--- src/rtl/alu_pkg.sv ---
// rtl/alu_pkg.sv - shared ALU op encodings for the logic unit
package alu_pkg;

    localparam int LOP_W = 3;

    localparam logic [LOP_W-1:0] LOP_AND   = 3'b000;
    localparam logic [LOP_W-1:0] LOP_OR    = 3'b001;
    localparam logic [LOP_W-1:0] LOP_XOR   = 3'b010;
    localparam logic [LOP_W-1:0] LOP_NOR   = 3'b011;
    localparam logic [LOP_W-1:0] LOP_XNOR  = 3'b100;
    localparam logic [LOP_W-1:0] LOP_NAND  = 3'b101;
    localparam logic [LOP_W-1:0] LOP_ANDN  = 3'b110;
    localparam logic [LOP_W-1:0] LOP_PASSA = 3'b111;

endpackage

--- src/rtl/logic_pipe_stage.sv ---
// rtl/logic_pipe_stage.sv - one valid+payload pipeline register
module logic_pipe_stage #(
    parameter int W = 38
) (
    input  logic         clk,
    input  logic         rst,
    input  logic         load,
    input  logic         vin,
    input  logic [W-1:0] din,
    output logic         vout,
    output logic [W-1:0] dout
);

    // Capture the upstream slot whenever the chain says this stage may move;
    // otherwise hold, so a stalled result stays stable on the outputs.
    always_ff @(posedge clk or posedge rst) begin
        if (rst) begin
            vout <= 1'b0;
            dout <= '0;
        end else if (load) begin
            vout <= vin;
            dout <= din;
        end
    end

endmodule

--- src/rtl/logic_unit_pipe.sv ---
// rtl/logic_unit_pipe.sv - pipelined bitwise logic unit with valid/ready flow control
module logic_unit_pipe
    import alu_pkg::*;
#(
    parameter int WIDTH  = 32,
    parameter int STAGES = 2,
    parameter int TAG_W  = 4
) (
    input  logic             clk,
    input  logic             rst,
    input  logic             in_valid,
    output logic             in_ready,
    input  logic [WIDTH-1:0] operand1,
    input  logic [WIDTH-1:0] operand2,
    input  logic [LOP_W-1:0] op,
    input  logic [TAG_W-1:0] in_tag,
    output logic             out_valid,
    input  logic             out_ready,
    output logic [WIDTH-1:0] result,
    output logic             zero,
    output logic             parity,
    output logic [TAG_W-1:0] out_tag
);

    // Payload layout: {tag, zero, parity, result}
    localparam int PW = WIDTH + TAG_W + 2;

    logic [WIDTH-1:0]  op_res;
    logic [PW-1:0]     stage_in;
    logic [STAGES-1:0] valid;
    logic [STAGES-1:0] adv;
    logic [PW-1:0]     payload [STAGES];

    // Op decode: the whole result is formed here so later stages only shift.
    always_comb begin
        op_res = '0;
        case (op)
            LOP_AND:   op_res = operand1 & operand2;
            LOP_OR:    op_res = operand1 | operand2;
            LOP_XOR:   op_res = operand1 ^ operand2;
            LOP_NOR:   op_res = ~(operand1 | operand2);
            LOP_XNOR:  op_res = ~(operand1 ^ operand2);
            LOP_NAND:  op_res = ~(operand1 & operand2);
            LOP_ANDN:  op_res = operand1 & ~operand2;
            LOP_PASSA: op_res = operand1;
            default:   op_res = '0;
        endcase
    end

    assign stage_in = {in_tag, ~(|op_res), ^op_res, op_res};

    // Advance chain: a stage moves if it is empty or its successor moves,
    // giving a bubble-free combinational ready path from out_ready back to in_ready.
    always_comb begin
        adv = '0;
        adv[STAGES-1] = !valid[STAGES-1] | out_ready;
        for (int k = STAGES - 2; k >= 0; k--) begin
            adv[k] = !valid[k] | adv[k+1];
        end
    end

    assign in_ready = adv[0];

    for (genvar k = 0; k < STAGES; k++) begin : g_stage
        logic          vin;
        logic [PW-1:0] din;

        if (k == 0) begin : g_first
            assign vin = in_valid;
            assign din = stage_in;
        end else begin : g_rest
            assign vin = valid[k-1];
            assign din = payload[k-1];
        end

        logic_pipe_stage #(
            .W(PW)
        ) u_stage (
            .clk  (clk),
            .rst  (rst),
            .load (adv[k]),
            .vin  (vin),
            .din  (din),
            .vout (valid[k]),
            .dout (payload[k])
        );
    end

    assign out_valid = valid[STAGES-1];
    assign result    = payload[STAGES-1][WIDTH-1:0];
    assign parity    = payload[STAGES-1][WIDTH];
    assign zero      = payload[STAGES-1][WIDTH+1];
    assign out_tag   = payload[STAGES-1][PW-1 -: TAG_W];

endmodule

--- config.mk ---
export PLATFORM = ihp-sg13g2
export DESIGN_NAME = logic_unit_pipe
export DESIGN_NICKNAME = d
export VERILOG_FILES = /design/src/rtl/alu_pkg.sv /design/src/rtl/logic_pipe_stage.sv /design/src/rtl/logic_unit_pipe.sv
export SDC_FILE = /design/constraint.sdc
export NUM_CORES = 1
export LEC_CHECK = 0
export ABC_AREA = 1
export ABC_CLOCK_PERIOD_IN_PS = 1550
export BUFFER_PORTS_ARGS = -buffer_cell sg13g2_buf_2
export CORE_MARGIN = 20
export CORE_UTILIZATION = 54
export CTS_BUF_LIST = sg13g2_buf_4
export CTS_CLUSTER_DIAMETER = 200
export DETAILED_ROUTE_END_ITERATION = 7
export GPL_ROUTABILITY_DRIVEN = 0
export PLACE_DENSITY = 0.9
export SLEW_MARGIN = 20
export SYNTH_ARGS = -nofsm -noshare
export SYNTH_HDL_FRONTEND = slang
export SYNTH_HIERARCHICAL = 1
export SYNTH_SLANG_ARGS = --single-unit
--- constraint.sdc ---
create_clock -name clk -period 1.55 [get_ports clk]
set_clock_uncertainty 0.1 [all_clocks]
set_input_delay 0.155 -clock clk [delete_from_list [all_inputs] [get_ports clk]]
set_output_delay 0.155 -clock clk [all_outputs]
set_load 0.01 [all_outputs]
* Word level (Yosys, flattened, before mapping)
Cells that the tools add are included.
** Storage, ports and cells
- Bits in registers :: 78
- Bits of input ports :: 75
- Logic and storage cells :: 28
** Operators by class
- Eq/ne operators :: 7
- Multiplexer cells :: 1
- Bitwise gates (word level) :: 11
- Reductions and logical operators :: 5
** Operator list (count)
- 32-bit one-hot mux with 8 select lines :: 1
- 32-bit inverter :: 4
- 32-bit AND :: 2
- 32-bit bitwise OR :: 1
- 32-bit OR reduction :: 1
- 32-bit parity :: 1
- 32-bit bitwise XOR :: 1
- 3-bit equality test, second input constant :: 4
- 3-bit by 2-bit equality test with 1-bit output, second input constant :: 2
- 3-bit by 1-bit equality test with 1-bit output, second input constant :: 1
- 3-bit zero test :: 1
- 1-bit zero test :: 2
- 1-bit bitwise OR :: 2
- 1-bit inverter :: 1

* Longest topological paths before layout
Gate-level depths: netlist of run 1.
- Word-level depth :: 5
- Gate-level depth with buffers :: 22
- Gate-level depth less buffers :: 20

* Cells and area by module
The synthesis of run 1 kept the hierarchy.
** By module, submodules not included
- logic_pipe_stage :: instances 2, cells an instance 167, area an instance 3140.7 µm²
- logic_unit_pipe :: instances 1, cells an instance 551, area an instance 4819.0 µm²

* Worst setup path before layout of run 1
OpenSTA, ideal clock, no wires.
- Kind :: in2reg
- Start :: input op[0]
- End :: register g_stage[0].u_stage.dout[32]
- Library setup time :: 116 ps
- Data arrival time :: 1481 ps
- Required time :: 1334 ps
- Path slack :: -147 ps
- Cell stages on the path :: 16
- Buffers on the path :: 3
- Cell sequence :: buf_16 > nor2_2 > nand2b_1 > buf_8 > buf_16 > nor2_1 > nor2_1 > a21oi_2 > xnor2_1 > xnor2_1 > xnor2_1 > xnor2_1 > nand2_2 > nand2_2 > nand2_1 > nand2_1
** Between the ends
- Cells in the longest elaborated chain, start to end :: 3
** Ends and longest elaborated chain
- from (decl) :: line logic_unit_pipe.sv:15 : input logic [LOP_W-1:0] op,
- 3-bit equality test, or another cell as far along :: line logic_unit_pipe.sv:37 : case (op)
- 32-bit one-hot mux with 8 select lines * :: line logic_unit_pipe.sv:37
- named net g_stage[0].din[0] :: line logic_unit_pipe.sv:66 : logic [PW-1:0] din;
- 32-bit parity * :: line logic_unit_pipe.sv:50 : assign stage_in = {in_tag, ~(|op_res), ^op_res, op_res};
- named net g_stage[0].din[32] :: line logic_unit_pipe.sv:66
- to (signal assigned) :: line logic_pipe_stage.sv:22 : dout <= din;
- to (decl) :: line logic_pipe_stage.sv:11 : output logic [W-1:0] dout
Mark *: on every way through the listed nets, which the timed path passes. The rest lies on a longest branch.
A chain may end at the register's enable or synchronous reset.

* Worst setup path in the final report of run 1
Same ends and word-level chain as after synthesis.

==> insert_results.sql, run 1 <==
INSERT INTO impl_metrics (metric_group, metric, value, unit) VALUES
('cts', 'cts_tree', 'built', ''),
('global_routing', 'grt_pass1_vias', '5930', ''),
('critical_path', 'max_stage_delay', '0.17', 'ns'),
('die', 'placeableCoreArea', '20010', 'um^2'),
('timing', 'worst_slack', '-0.07876', 'ns'),
('global_routing', 'grt_overall_usage', '0.09485', ''),
('yosys', 'combinational_family_with_the_most_area_after_synthesis', 'simple AND/OR/NAND/NOR gates', ''),
('cts', 'clock_sink_count', '78', ''),
('timing', 'maxSlewHeadroom', '0.8892', ''),
('yosys', 'post-synth-top-count-cell', 'sg13g2_nand2_1', ''),
('global_routing', 'grt_start_max_net_pins', '17', ''),
('drt', 'detailedRoute.firstPassIterationCount', '4', ''),
('yosys', 'post_synth_xor_area_fraction', '0.04707', ''),
('power', 'sw_frac_of_total', '0.2667', ''),
('outcome', 'violations', 'max-fanout violations, negative setup slack', ''),
('drt', 'avgRoutedWirePerCell', '22.00', 'um'),
('yosys', 'netlist_top_cells_area', 'sg13g2_dfrbpq_1 34%, sg13g2_nand2_1 20%, sg13g2_nor2_1 5.8%, sg13g2_nand2_2 4.8%, sg13g2_inv_1 4.2%', ''),
('cts', 'clock_tree.root_cell', 'sg13g2_buf_4', ''),
('drt', 'routed-wl-metal4', '1.186', 'mm'),
('yosys', 'synthesis.area_per_instance', '12.54', 'um^2'),
('timing', 'final.hold.worst_slack', '0.1309', 'ns'),
('drt', 'drc', '0', ''),
('critical_path', 'cpMostUsedCell', 'sg13g2_nand2_2', ''),
('yosys', 'synth_sequential_area_ratio', '0.3442', ''),
('cells_and_area', 'finalNetCount', '1205', ''),
('critical_path', 'crit_type', 'in2reg', ''),
('power', 'combPwrFrac', '0.309', ''),
('power', 'power.ir.vdd_worst', '17910', 'uV'),
('yosys', 'synth-compound-area-share', '0.07797', ''),
('place', 'portBuffers', '114', ''),
('yosys', 'yosys.area.top_type_share', '0.3442', ''),
('yosys', 'netlist_instances', '885', ''),
('die', 'start_util', '0.5549', ''),
('die', 'nWellTaps', '0', ''),
('global_routing', 'grt.overflow.total', '0', ''),
('worst_hold_path', 'timing.hold.worst.class', 'in2async', ''),
('yosys', 'syn_nets', '960', ''),
('power', 'power.share.sequential', '0.555', ''),
('outcome', 'outcome', 'finished with violations', ''),
('die', 'dieWidth', '183.4', 'um'),
('critical_path', 'critical_path.max_fanout', '8', ''),
('die', 'dieHeight', '183.4', 'um'),
('critical_path', 'crit_path_end_kind', 'register', ''),
('critical_path', 'timing.reg2reg.worst_path_depth', '6', ''),
('critical_path', 'critical_path_cell_by_cell', 'buf_16, nand3_1, buf_4, buf_8, a21oi_2, nand2_2, a21oi_2, xnor2_1, nand2_1, nand2_1, nand2_1, nand2_2, nand2_2, nand2_2, nand2_2, nand2_2, nand2_2, nand2_1', ''),
('critical_path', 'critical_path.slowest_cell', 'sg13g2_xnor2_1', ''),
('timing', 'fin_crit', '1.629', 'ns'),
('critical_path', 'worst_ep_required_time', '1.62', 'ns'),
('timing', 'finalSetupViolations', '1', ''),
('timing', 'setup_repair_after_global_routing_missed_its_margin', 'true', ''),
('job', 'maxCapViolations', '0', ''),
('cts', 'clk_pin_slew', '0.04', 'ns'),
('drt', 'routed_wirelength', '24.86', 'mm'),
('timing', 'slew_at_the_pin_closest_to_its_max_slew_limit', '0.2778', 'ns'),
('yosys', 'ys_seq_elements', '78', ''),
('cells_and_area', 'final_layout_size_suffix_gt1_frac', '0.2947', ''),
('yosys', 'synthSimpleGateAreaFrac', '0.3988', ''),
('critical_path', 'arrival_time_of_data_at_the_critical_path_endpoint', '1.70', 'ns'),
('critical_path', 'crit_start_category', 'primary input', ''),
('drt', 'metal2_length', '13.41', 'mm'),
('global_routing', 'grt_antenna_before_repair', '0', ''),
('place', 'placed_wire_length_estimate_after_detailed_placement', '19.86', 'mm'),
('timing', 'slew_violations', '0', ''),
('power', 'share_clk_of_total_power', '0.136', ''),
('cts', 'h-tree-depth', '4', ''),
('timing', 'fanout_violations', '1', ''),
('timing', 'timing.setup.tns', '-0.07876', 'ns'),
('drt', 'routed-via-count', '6301', ''),
('cts', 'cts.path.max_buffers', '2', ''),
('yosys', 'synth_cell_type_count', '23', ''),
('timing', 'max_freq', '614.0', 'MHz');
kinds of logic after synthesis:
| logic type | Yosys count |
|---|---|
| flops | 78 |
| xor+xnor | 36 |
| buf+inv | 132 |
| compound gates | 87 |
| simple gates | 552 |
repair_timing:
action / in CTS / in global routing
hold endpoints to repair: 5 / 0
gates resized for setup: 4 / 83
setup buffers: 3 / 8
gates cloned: 0 / 0
pin swaps: 5 / 39
endpoints found under the setup margin: 1 / 2
hold buffers: 5 / 0
per-layer routing:
layer	GRT usage	vias up	part of all wire
Metal5	0	-	0
Metal3	0.1406	220	0.41
Metal4	0.0008068	0	0.048
Metal1	-	3284	-
Metal2	0.2513	2797	0.54
state kept, by name, indices dropped and copies added, names as in the netlist:
register,flops
g_stage.u_stage/vout,2
g_stage.u_stage/dout,76
through the flow:
stage / cells / worst slack (ns) / utilization / power [mW] / area, um^2
after floorplan: 885 / -0.1290 / - / 4.430 / 11130
after global placement: 1095 / -0.2510 / 0.6241 / 4.897 / 12480
after detailed placement: 1095 / -0.3068 / 0.6241 / 4.959 / 12480
after CTS: 1122 / 0.001224 / 0.6429 / 5.774 / 12860
after global routing: 1130 / -0.1381 / 0.6700 / 6.205 / 13400
final: 1130 / -0.07876 / 0.6700 / 5.927 / 13400
cell usage in the layout, fill, tap and decap left out, types with 24 or more instances in the layout:
master           Yosys  layout
sg13g2_inv_1        85      85
sg13g2_buf_4         4      35
sg13g2_nand3_1      38      38
sg13g2_nand2_2      49      85
sg13g2_a21oi_1      42      24
sg13g2_buf_1         1     100
sg13g2_xnor2_1      26      26
sg13g2_nor3_1       31      27
sg13g2_a21oi_2      14      32
sg13g2_nand2_1     311     275
sg13g2_nor2_1       88      81
sg13g2_o21ai_1      31      31
sg13g2_dfrbpq_1     78      78
sg13g2_buf_2        18     131
path summary, 6_finish.rpt:
path | from | to | slack [ns]
worst max register to register | g_stage[1].u_stage/vout | g_stage[0].u_stage/dout[31] | 0.35
worst max-delay path | op[0] | g_stage[0].u_stage/dout[32] | -0.08
worst min register to register | g_stage[1].u_stage/dout[33] | g_stage[1].u_stage/dout[33] | 0.19
min in group clk | out_ready | g_stage[1].u_stage/vout | 0.17
max in group asynchronous | rst | g_stage[1].u_stage/dout[2] | 0.82
worst min-delay path | rst | g_stage[1].u_stage/dout[11] | 0.13
power by group through the flow:
stage | combinational (mW) | sequential (mW) | clock (mW)
after floorplan | 1.11 | 3.32 | 0
after global placement | 1.60 | 3.30 | 0
after detailed placement | 1.65 | 3.31 | 0
after CTS | 1.66 | 3.29 | 0.822
after global routing | 2.00 | 3.31 | 0.891
final | 1.83 | 3.29 | 0.807
cell type report:
type                    instances  area, um^2  area share
flip-flops and latches         78        3821      0.2851
clock inverters                 2       10.89   0.0008122
clock buffers                  17       246.8     0.01841
inverters                      87       502.6     0.03750
multi-input cells             675        6120      0.4566
repair buffers                271        2702      0.2016
critical path: cells and delay by family:
| family | cells | cell delay, ns |
|---|---|---|
| compound gates | 2 | 0.19 |
| buf+inv | 3 | 0.30 |
| xor+xnor | 1 | 0.17 |
| simple gates | 12 | 0.85 |
(Power assumes the default switching activity.)
==> run 2: changes to the inputs <==
- ABC_AREA: 1 -> 0
- CORE_UTILIZATION: 54 -> 53
==> run 2 against run 1 <==
  * The run ends with max-fanout violations unresolved
  * Register-to-register slack gained 0.04 ns
  * Die area decreased by 1.1%
  * Largest cell class unchanged
  * Combinational power fell by 9%
  * Final cell count down 24%
  * Sequential power rose by 1%
  * Global-route usage down 0.98 points
  * Worst setup slack improved by 0.18 ns
  * Routed wire length fell by 14%
  * Synthesized cell count fell by 30%
  * Fmax is 12% higher
  * Critical path depth fell by 5
  * Non-clock buffer count fell by 7
==> insert_results.sql, run 2 <==
INSERT INTO impl_metrics (metric_group, metric, value, unit) VALUES
('yosys', 'synth.cell_area', '10740', 'um^2'),
('critical_path', 'crit_type', 'in2reg', ''),
('cells_and_area', 'utilization', '0.6593', ''),
('yosys', 'ys_seq_elements', '78', ''),
('die', 'nWellTaps', '0', ''),
('die', 'num_rows', '36', ''),
('global_routing', 'grt_antenna_before_repair', '0', ''),
('power', 'power.density_cell_area', '454.1', 'nW/um^2'),
('yosys', 'netlist_instances', '616', ''),
('critical_path', 'critical_path.max_fanout', '8', ''),
('place', 'portBuffers', '114', ''),
('drt', 'postRouteAntennaNets', '0', ''),
('yosys', 'syn_nets', '691', ''),
('yosys', 'synth-main-ff-cell', 'sg13g2_dfrbpq_1', ''),
('yosys', 'synth.largest_area_cell', 'sg13g2_dfrbpq_1', ''),
('cts', 'number_of_buffers_inserted_during_clock_tree_synthesis', '17', ''),
('cts', 'clock_sink_count', '78', ''),
('worst_hold_path', 'timing.hold.worst.class', 'in2async', ''),
('timing', 'timing.setup.tns', '0', 'ns'),
('cts', 'worstSkewPairLatency', '0.27', 'ns'),
('critical_path', 'worst_ep_required_time', '1.61', 'ns'),
('cts', 'clock_tree.root_cell', 'sg13g2_buf_4', ''),
('timing', 'setup_repair_after_global_routing_missed_its_margin', 'false', ''),
('yosys', 'netlist_top_cells_area', 'sg13g2_dfrbpq_1 36%, sg13g2_mux2_1 10%, sg13g2_mux2_2 8.9%, sg13g2_a22oi_1 5.3%, sg13g2_nor2_1 5.1%', ''),
('cts', 'cts.path.max_buffers', '2', ''),
('yosys', 'yosysWarningCount', '5', ''),
('cells_and_area', 'final_layout_size_suffix_gt1_frac', '0.2747', ''),
('drt', 'routed-via-count', '5148', ''),
('drt', 'detailedRoute.firstPassIterationCount', '4', ''),
('outcome', 'violations', 'max-fanout violations', ''),
('cts', 'cts_tree', 'built', ''),
('global_routing', 'grt_overall_usage', '0.08507', ''),
('drt', 'drt_iter0_drc', '258', ''),
('timing', 'slew_violations', '0', ''),
('cells_and_area', 'finalNetCount', '934', ''),
('cells_and_area', 'largest-register', 'g_stage.u_stage/dout', ''),
('cells_and_area', 'syn2layout_area_growth', '18.70', '%'),
('global_routing', 'grt_start_max_net_pins', '17', ''),
('timing', 'finalSetupViolations', '0', ''),
('yosys', 'yosys.area.top_type_share', '0.3559', ''),
('outcome', 'outcome', 'finished with violations', ''),
('timing', 'maxSlewHeadroom', '0.8983', ''),
('timing', 'hold_violations', '0', ''),
('yosys', 'synth_sequential_area_ratio', '0.3559', ''),
('cts', 'clk_pin_slew', '0.04', 'ns'),
('die', 'dieWidth', '182.4', 'um'),
('drt', 'routed_wirelength', '21.32', 'mm'),
('yosys', 'synth_cell_type_count', '26', ''),
('yosys', 'synthesis.area_per_instance', '17.43', 'um^2'),
('critical_path', 'arrival_time_of_data_at_the_critical_path_endpoint', '1.50', 'ns'),
('global_routing', 'wire_length_of_the_first_global_routing_pass', '33.31', 'mm'),
('drt', 'post_drt_via_cell_ratio', '5.993', ''),
('place', 'placed_wire_length_estimate_after_detailed_placement', '17.81', 'mm'),
('power', 'power.ir.vdd_worst', '7802', 'uV'),
('timing', 'fin_crit', '1.449', 'ns'),
('timing', 'max_freq', '690.2', 'MHz'),
('cells_and_area', 'diodes', '0', ''),
('power', 'p_leak', '514.8', 'nW'),
('timing', 'layout_worst_path_cycle_share', '0.9347', ''),
('job', 'maxCapViolations', '0', ''),
('die', 'dieHeight', '182.4', 'um'),
('critical_path', 'crit_start_category', 'primary input', ''),
('die', 'placeableCoreArea', '19330', 'um^2'),
('global_routing', 'grt.overflow.total', '0', ''),
('timing', 'fanout_violations', '1', ''),
('cts', 'h-tree-depth', '4', ''),
('global_routing', 'grt_pass1_vias', '5064', ''),
('drt', 'avgRoutedWirePerCell', '24.82', 'um'),
('cells_and_area', 'largest_register_ffs', '76', ''),
('drt', 'drc', '0', ''),
('critical_path', 'crit_path_end_kind', 'register', ''),
('die', 'die_area', '33250', 'um^2'),
('die', 'pin_count', '115', ''),
('cells_and_area', 'largest_registers', 'g_stage.u_stage/dout: 76 flops, g_stage.u_stage/vout: 2 flops', ''),
('cells_and_area', 'final_common_cell', 'sg13g2_buf_2', ''),
('timing', 'slew_at_the_pin_closest_to_its_max_slew_limit', '0.2550', 'ns'),
('cells_and_area', 'layout_common_cells', '133 x sg13g2_buf_2, 90 x sg13g2_buf_1, 78 x sg13g2_dfrbpq_1', ''),
('die', 'start_util', '0.5555', ''),
('yosys', 'synth.top_cells.by_count', '78 x sg13g2_dfrbpq_1, 76 x sg13g2_nor2_1, 62 x sg13g2_mux2_1', ''),
('yosys', 'post-synth-top-count-cell', 'sg13g2_dfrbpq_1', '');
## run 2: logic make-up after synthesis
kind of cell | share of synthesized area
XOR/XNOR | 0.08517
AND/OR/NAND/NOR | 0.1235
flip-flops | 0.3559
buffers and inverters | 0.1119
multiplexers | 0.1940
AO/OA/AOI/OAI | 0.1296
## run 2: final timing paths
check                      slack (ns)                          end                        start  depth (start not counted)
max                              0.10  g_stage[0].u_stage/dout[32]                        op[0]                         13
min                              0.16  g_stage[1].u_stage/dout[25]                          rst                          2
max reg2reg                      0.39  g_stage[0].u_stage/dout[22]      g_stage[1].u_stage/vout                          4
min reg2reg                      0.22  g_stage[1].u_stage/dout[28]  g_stage[1].u_stage/dout[28]                          1
max in group asynchronous        0.83   g_stage[1].u_stage/dout[7]                          rst                          4
min in group clk                 0.22  g_stage[1].u_stage/dout[28]  g_stage[1].u_stage/dout[28]                          1
## run 2: final cells by class
class / count / area [um^2]
inverters: 35 / 203.2
clock inverters: 2 / 10.89
fillers: 934 / 6586
repair buffers: 264 / 2749
clock buffers: 17 / 246.8
flip-flops and latches: 78 / 3821
multi-input cells: 463 / 5717
## run 2: worst max-delay path: stages
cell and delay, ns:
sg13g2_buf_8 0.08, sg13g2_nand2_2 0.09, sg13g2_buf_8 0.10, sg13g2_buf_1 0.07
sg13g2_o21ai_1 0.05, sg13g2_a22oi_1 0.10, sg13g2_mux2_2 0.17, sg13g2_xnor2_1 0.12
sg13g2_xnor2_1 0.13, sg13g2_xnor2_1 0.12, sg13g2_xnor2_1 0.12, sg13g2_xnor2_1 0.10
sg13g2_mux2_1 0.12
## run 2: where the power goes
part / switching, mW / internal [mW]
Combinational: 0.717 / 0.940
Sequential: 0.140 / 3.19
Clock: 0.402 / 0.402
Total: 1.26 / 4.53
## run 2: timing repair
| item | in CTS | in global routing |
|---|---|---|
| endpoints found under the setup margin | 1 | 1 |
| gates resized for setup | 2 | 6 |
| endpoints found under the hold margin | 5 | 0 |
| hold buffers | 5 | 0 |
| pin swaps | 0 | 8 |
| setup buffers | 0 | 2 |
## run 2: routing by layer
layer,up-vias,global-route usage,wire [um]
Metal3,141,0.1288,9138
Metal1,2729,-,-
Metal2,2274,0.2223,11470
Metal5,-,0,27
Metal4,4,0,684
## run 2: metrics by stage
step	instance area, um^2	cells	hold WS, ns	power [mW]	worst slack (ns)
final	12750	859	0.1609	5.789	0.1012
after global routing	12750	859	0.1590	6.051	0.02399
after CTS	12680	857	0.1520	5.809	0.05373
after detailed placement	12320	833	0.2090	4.993	-0.2918
after global placement	12320	833	0.2068	4.932	-0.2305
after floorplan	10740	616	0.1842	4.456	0.0008685
==> run 3: changes to the inputs <==
--- a/config.mk
+++ b/config.mk
@@ -21,2 +21,3 @@
 export SYNTH_HIERARCHICAL = 1
 export SYNTH_SLANG_ARGS = --single-unit
+export TNS_END_PERCENT = 5
==> constraint.sdc (replaced) <==
create_clock -name clk -period 1.55 [get_ports clk]
set_clock_uncertainty 0.1 [all_clocks]
set_input_delay 0.2325 -clock clk [delete_from_list [all_inputs] [get_ports clk]]
set_output_delay 0.2325 -clock clk [all_outputs]
set_load 0.01 [all_outputs]
==> run 3 against run 2 <==
  * Global-route usage is 0.35 points higher
  * The flow finishes with violations (max-fanout violations, negative setup slack)
  * Sequential power hardly changed
  * First-iteration DRC count is 40% higher
  * Non-clock buffer count is 53 higher
  * Hold slack worse by 0.12 ns
  * Cell area is 4.4% higher
  * Clock power hardly changed
==> insert_results.sql, run 3 (synthesized netlist as in run 2, its figures left out) <==
INSERT INTO impl_metrics (metric_group, metric, value, unit) VALUES
('outcome', 'outcome', 'finished with violations', ''),
('outcome', 'violations', 'max-fanout violations, negative setup slack', ''),
('global_routing', 'wire_length_of_the_first_global_routing_pass', '34.88', 'mm'),
('worst_hold_path', 'worst_hold_launch', 'in_tag[1]', ''),
('timing', 'fin_crit', '1.600', 'ns'),
('critical_path', 'timing.reg2reg.worst_path_depth', '4', ''),
('cts', 'cts_hold_repair.buffers', '0', ''),
('cells_and_area', 'final.fill_count', '909', ''),
('drt', 'routed_wirelength', '22.94', 'mm'),
('critical_path', 'setup.reg_to_reg.worst_slack', '0.42', 'ns'),
('cells_and_area', 'layout_common_cells', '145 x sg13g2_buf_2, 131 x sg13g2_buf_1, 78 x sg13g2_dfrbpq_1', ''),
('drt', 'avgRoutedWirePerCell', '25.16', 'um'),
('cts', 'number_of_buffers_inserted_during_clock_tree_synthesis', '17', ''),
('drt', 'routed-via-count', '5508', ''),
('cts', 'clock_tree.root_cell', 'sg13g2_buf_4', ''),
('place', 'portBuffers', '114', ''),
('die', 'placeableCoreArea', '19330', 'um^2'),
('die', 'start_util', '0.5555', ''),
('cts', 'cts_tree', 'built', ''),
('drt', 'drc', '0', ''),
('die', 'dieHeight', '182.4', 'um'),
('global_routing', 'grt.overflow.total', '0', ''),
('cells_and_area', 'largest_registers', 'g_stage.u_stage/dout: 76 flops, g_stage.u_stage/vout: 2 flops', ''),
('timing', 'setup_repair_after_global_routing_missed_its_margin', 'true', ''),
('cts', 'worstSkewPairLatency', '0.28', 'ns'),
('timing', 'slew_violations', '0', ''),
('cts', 'cts.path.max_buffers', '2', ''),
('cells_and_area', 'syn2layout_area_growth', '23.87', '%'),
('die', 'pin_count', '115', ''),
('critical_path', 'crit_start_category', 'primary input', ''),
('cells_and_area', 'seqCellArea', '3821', 'um^2'),
('cells_and_area', 'largest-register', 'g_stage.u_stage/dout', ''),
('die', 'nWellTaps', '0', ''),
('timing', 'finalSetupViolations', '1', ''),
('timing', 'layout_worst_path_cycle_share', '1.032', ''),
('critical_path', 'crit_path_max_delay_family', 'XOR/XNOR gates', ''),
('die', 'die_area', '33250', 'um^2'),
('cts', 'clock_sink_count', '78', ''),
('cells_and_area', 'final_common_cell', 'sg13g2_buf_2', ''),
('drt', 'drt_iter0_drc', '362', ''),
('critical_path', 'crit_end', 'g_stage[0].u_stage/dout[32]', ''),
('critical_path', 'cpMostUsedCell', 'sg13g2_xnor2_1', ''),
('critical_path', 'crit_type', 'in2reg', ''),
('power', 'power.ir.vdd_worst', '16200', 'uV'),
('power', 'p_leak', '485.1', 'nW'),
('critical_path', 'setup.worst_path.start', 'op[2]', ''),
('place', 'placed_wire_length_estimate_after_detailed_placement', '18.20', 'mm'),
('global_routing', 'grt_pass1_vias', '5436', ''),
('cells_and_area', 'finalNetCount', '987', ''),
('timing', 'final.hold.worst_slack', '0.04127', 'ns'),
('critical_path', 'critical_path.max_fanout', '8', ''),
('global_routing', 'grt_antenna_before_repair', '0', ''),
('critical_path', 'worst_ep_required_time', '1.61', 'ns'),
('cts', 'h-tree-depth', '4', ''),
('cells_and_area', 'diodes', '0', ''),
('critical_path', 'crit_path_end_kind', 'register', ''),
('die', 'dieWidth', '182.4', 'um'),
('timing', 'maxSlewHeadroom', '0.8974', ''),
('cells_and_area', 'final_layout_size_suffix_gt1_frac', '0.2796', ''),
('power', 'power.density_cell_area', '440.8', 'nW/um^2'),
('timing', 'fanout_violations', '1', ''),
('drt', 'post_drt_via_cell_ratio', '6.039', ''),
('worst_hold_path', 'timing.hold.worst.class', 'in2reg', ''),
('critical_path', 'worstSetupPathDepth', '14', ''),
('drt', 'postRouteAntennaNets', '0', ''),
('timing', 'hold_violations', '0', ''),
('job', 'maxCapViolations', '0', ''),
('global_routing', 'grt_start_max_net_pins', '17', ''),
('drt', 'detailedRoute.firstPassIterationCount', '4', ''),
('critical_path', 'r2r-start', 'g_stage[1].u_stage/vout', ''),
('critical_path', 'critical_path_cell_by_cell', 'buf_16, buf_16, buf_8, buf_8, buf_8, a22oi_1, nor2b_1, mux2_2, xnor2_1, xnor2_1, xnor2_1, xnor2_1, xnor2_1, mux2_1', ''),
('critical_path', 'worstPathBufferInverterCount', '5', ''),
('cells_and_area', 'area_of_combinational_cells_with_multiple_inputs', '5732', 'um^2'),
('cells_and_area', 'largest_register_ffs', '76', ''),
('timing', 'max_freq', '625.1', 'MHz'),
('global_routing', 'grt_overall_usage', '0.08854', ''),
('critical_path', 'max_stage_delay', '0.16', 'ns'),
('die', 'num_rows', '36', ''),
('timing', 'slew_at_the_pin_closest_to_its_max_slew_limit', '0.2572', 'ns'),
('timing', 'timing.setup.tns', '-0.04972', 'ns'),
('cts', 'clk_pin_slew', '0.04', 'ns'),
('timing', 'worst_slack', '-0.04972', 'ns'),
('critical_path', 'arrival_time_of_data_at_the_critical_path_endpoint', '1.66', 'ns'),
('critical_path', 'critical_path.slowest_cell', 'sg13g2_xnor2_1', ''),
('critical_path', 'worstReg2RegEnd', 'g_stage[0].u_stage/dout[16]', '');
[run 3: cell count changes in the layout (fill, tap and decap cells not counted), moves of 3 or more]
cell | before | now
sg13g2_buf_8 | 28 | 25
sg13g2_buf_2 | 133 | 145
sg13g2_buf_16 | 1 | 6
sg13g2_buf_4 | 24 | 27
sg13g2_buf_1 | 90 | 131
sg13g2_dlygate4sd3_1 | 5 | 0
[run 3: metal layers]
layer | wire length [um] | share of wire | vias up | global-route usage
Metal5 | 0 | 0 | - | 0
Metal4 | 1316 | 0.057 | 0 | 0.004580
Metal3 | 9533 | 0.42 | 223 | 0.1320
Metal2 | 12090 | 0.53 | 2451 | 0.2294
Metal1 | - | - | 2834 | -
[run 3: layout make-up]
| type | count | area share |
|---|---|---|
| multi-input combinational | 463 | 0.4309 |
| clock buffer | 17 | 0.01855 |
| inverter | 35 | 0.01650 |
| clock inverter | 2 | 0.0008183 |
| timing repair buffer | 317 | 0.2460 |
| sequential | 78 | 0.2872 |
[run 3: timing repair]
action / CTS / global route
gates resized for setup: 17 / 16
setup buffers: 12 / 5
endpoints found under the setup margin: 1 / 2
pin swaps: 15 / 18
[run 3: worst min path at each step]
stage / to / slack [ns] / cells after the start
finish: g_stage[0].u_stage/dout[35] / 0.04 / 2
global route: g_stage[0].u_stage/dout[35] / 0.02 / 2
CTS: g_stage[0].u_stage/dout[35] / 0.03 / 2
detailed placement: g_stage[1].u_stage/dout[34] / 0.21 / 1
global placement: g_stage[1].u_stage/dout[34] / 0.20 / 1
floorplan: g_stage[1].u_stage/dout[16] / 0.20 / 1
[run 3: power by group]
part	switching (mW)	total, mW	internal, mW
Combinational	0.750	1.74	0.986
Sequential	0.134	3.32	3.19
Clock	0.405	0.807	0.402
[run 3: per-stage QoR]
stage               cells  utilization  instance area (um^2)  setup slack [ns]  total power, mW
floorplan             616            -                 10740          -0.07452            4.456
global placement      876       0.6497                 12560           -0.3090            4.948
detailed placement    876       0.6497                 12560           -0.3878            5.024
CTS                   907       0.6777                 13100         -0.007625            5.856
global route          912       0.6881                 13300           -0.1159            6.132
finish                912       0.6881                 13300          -0.04972            5.864
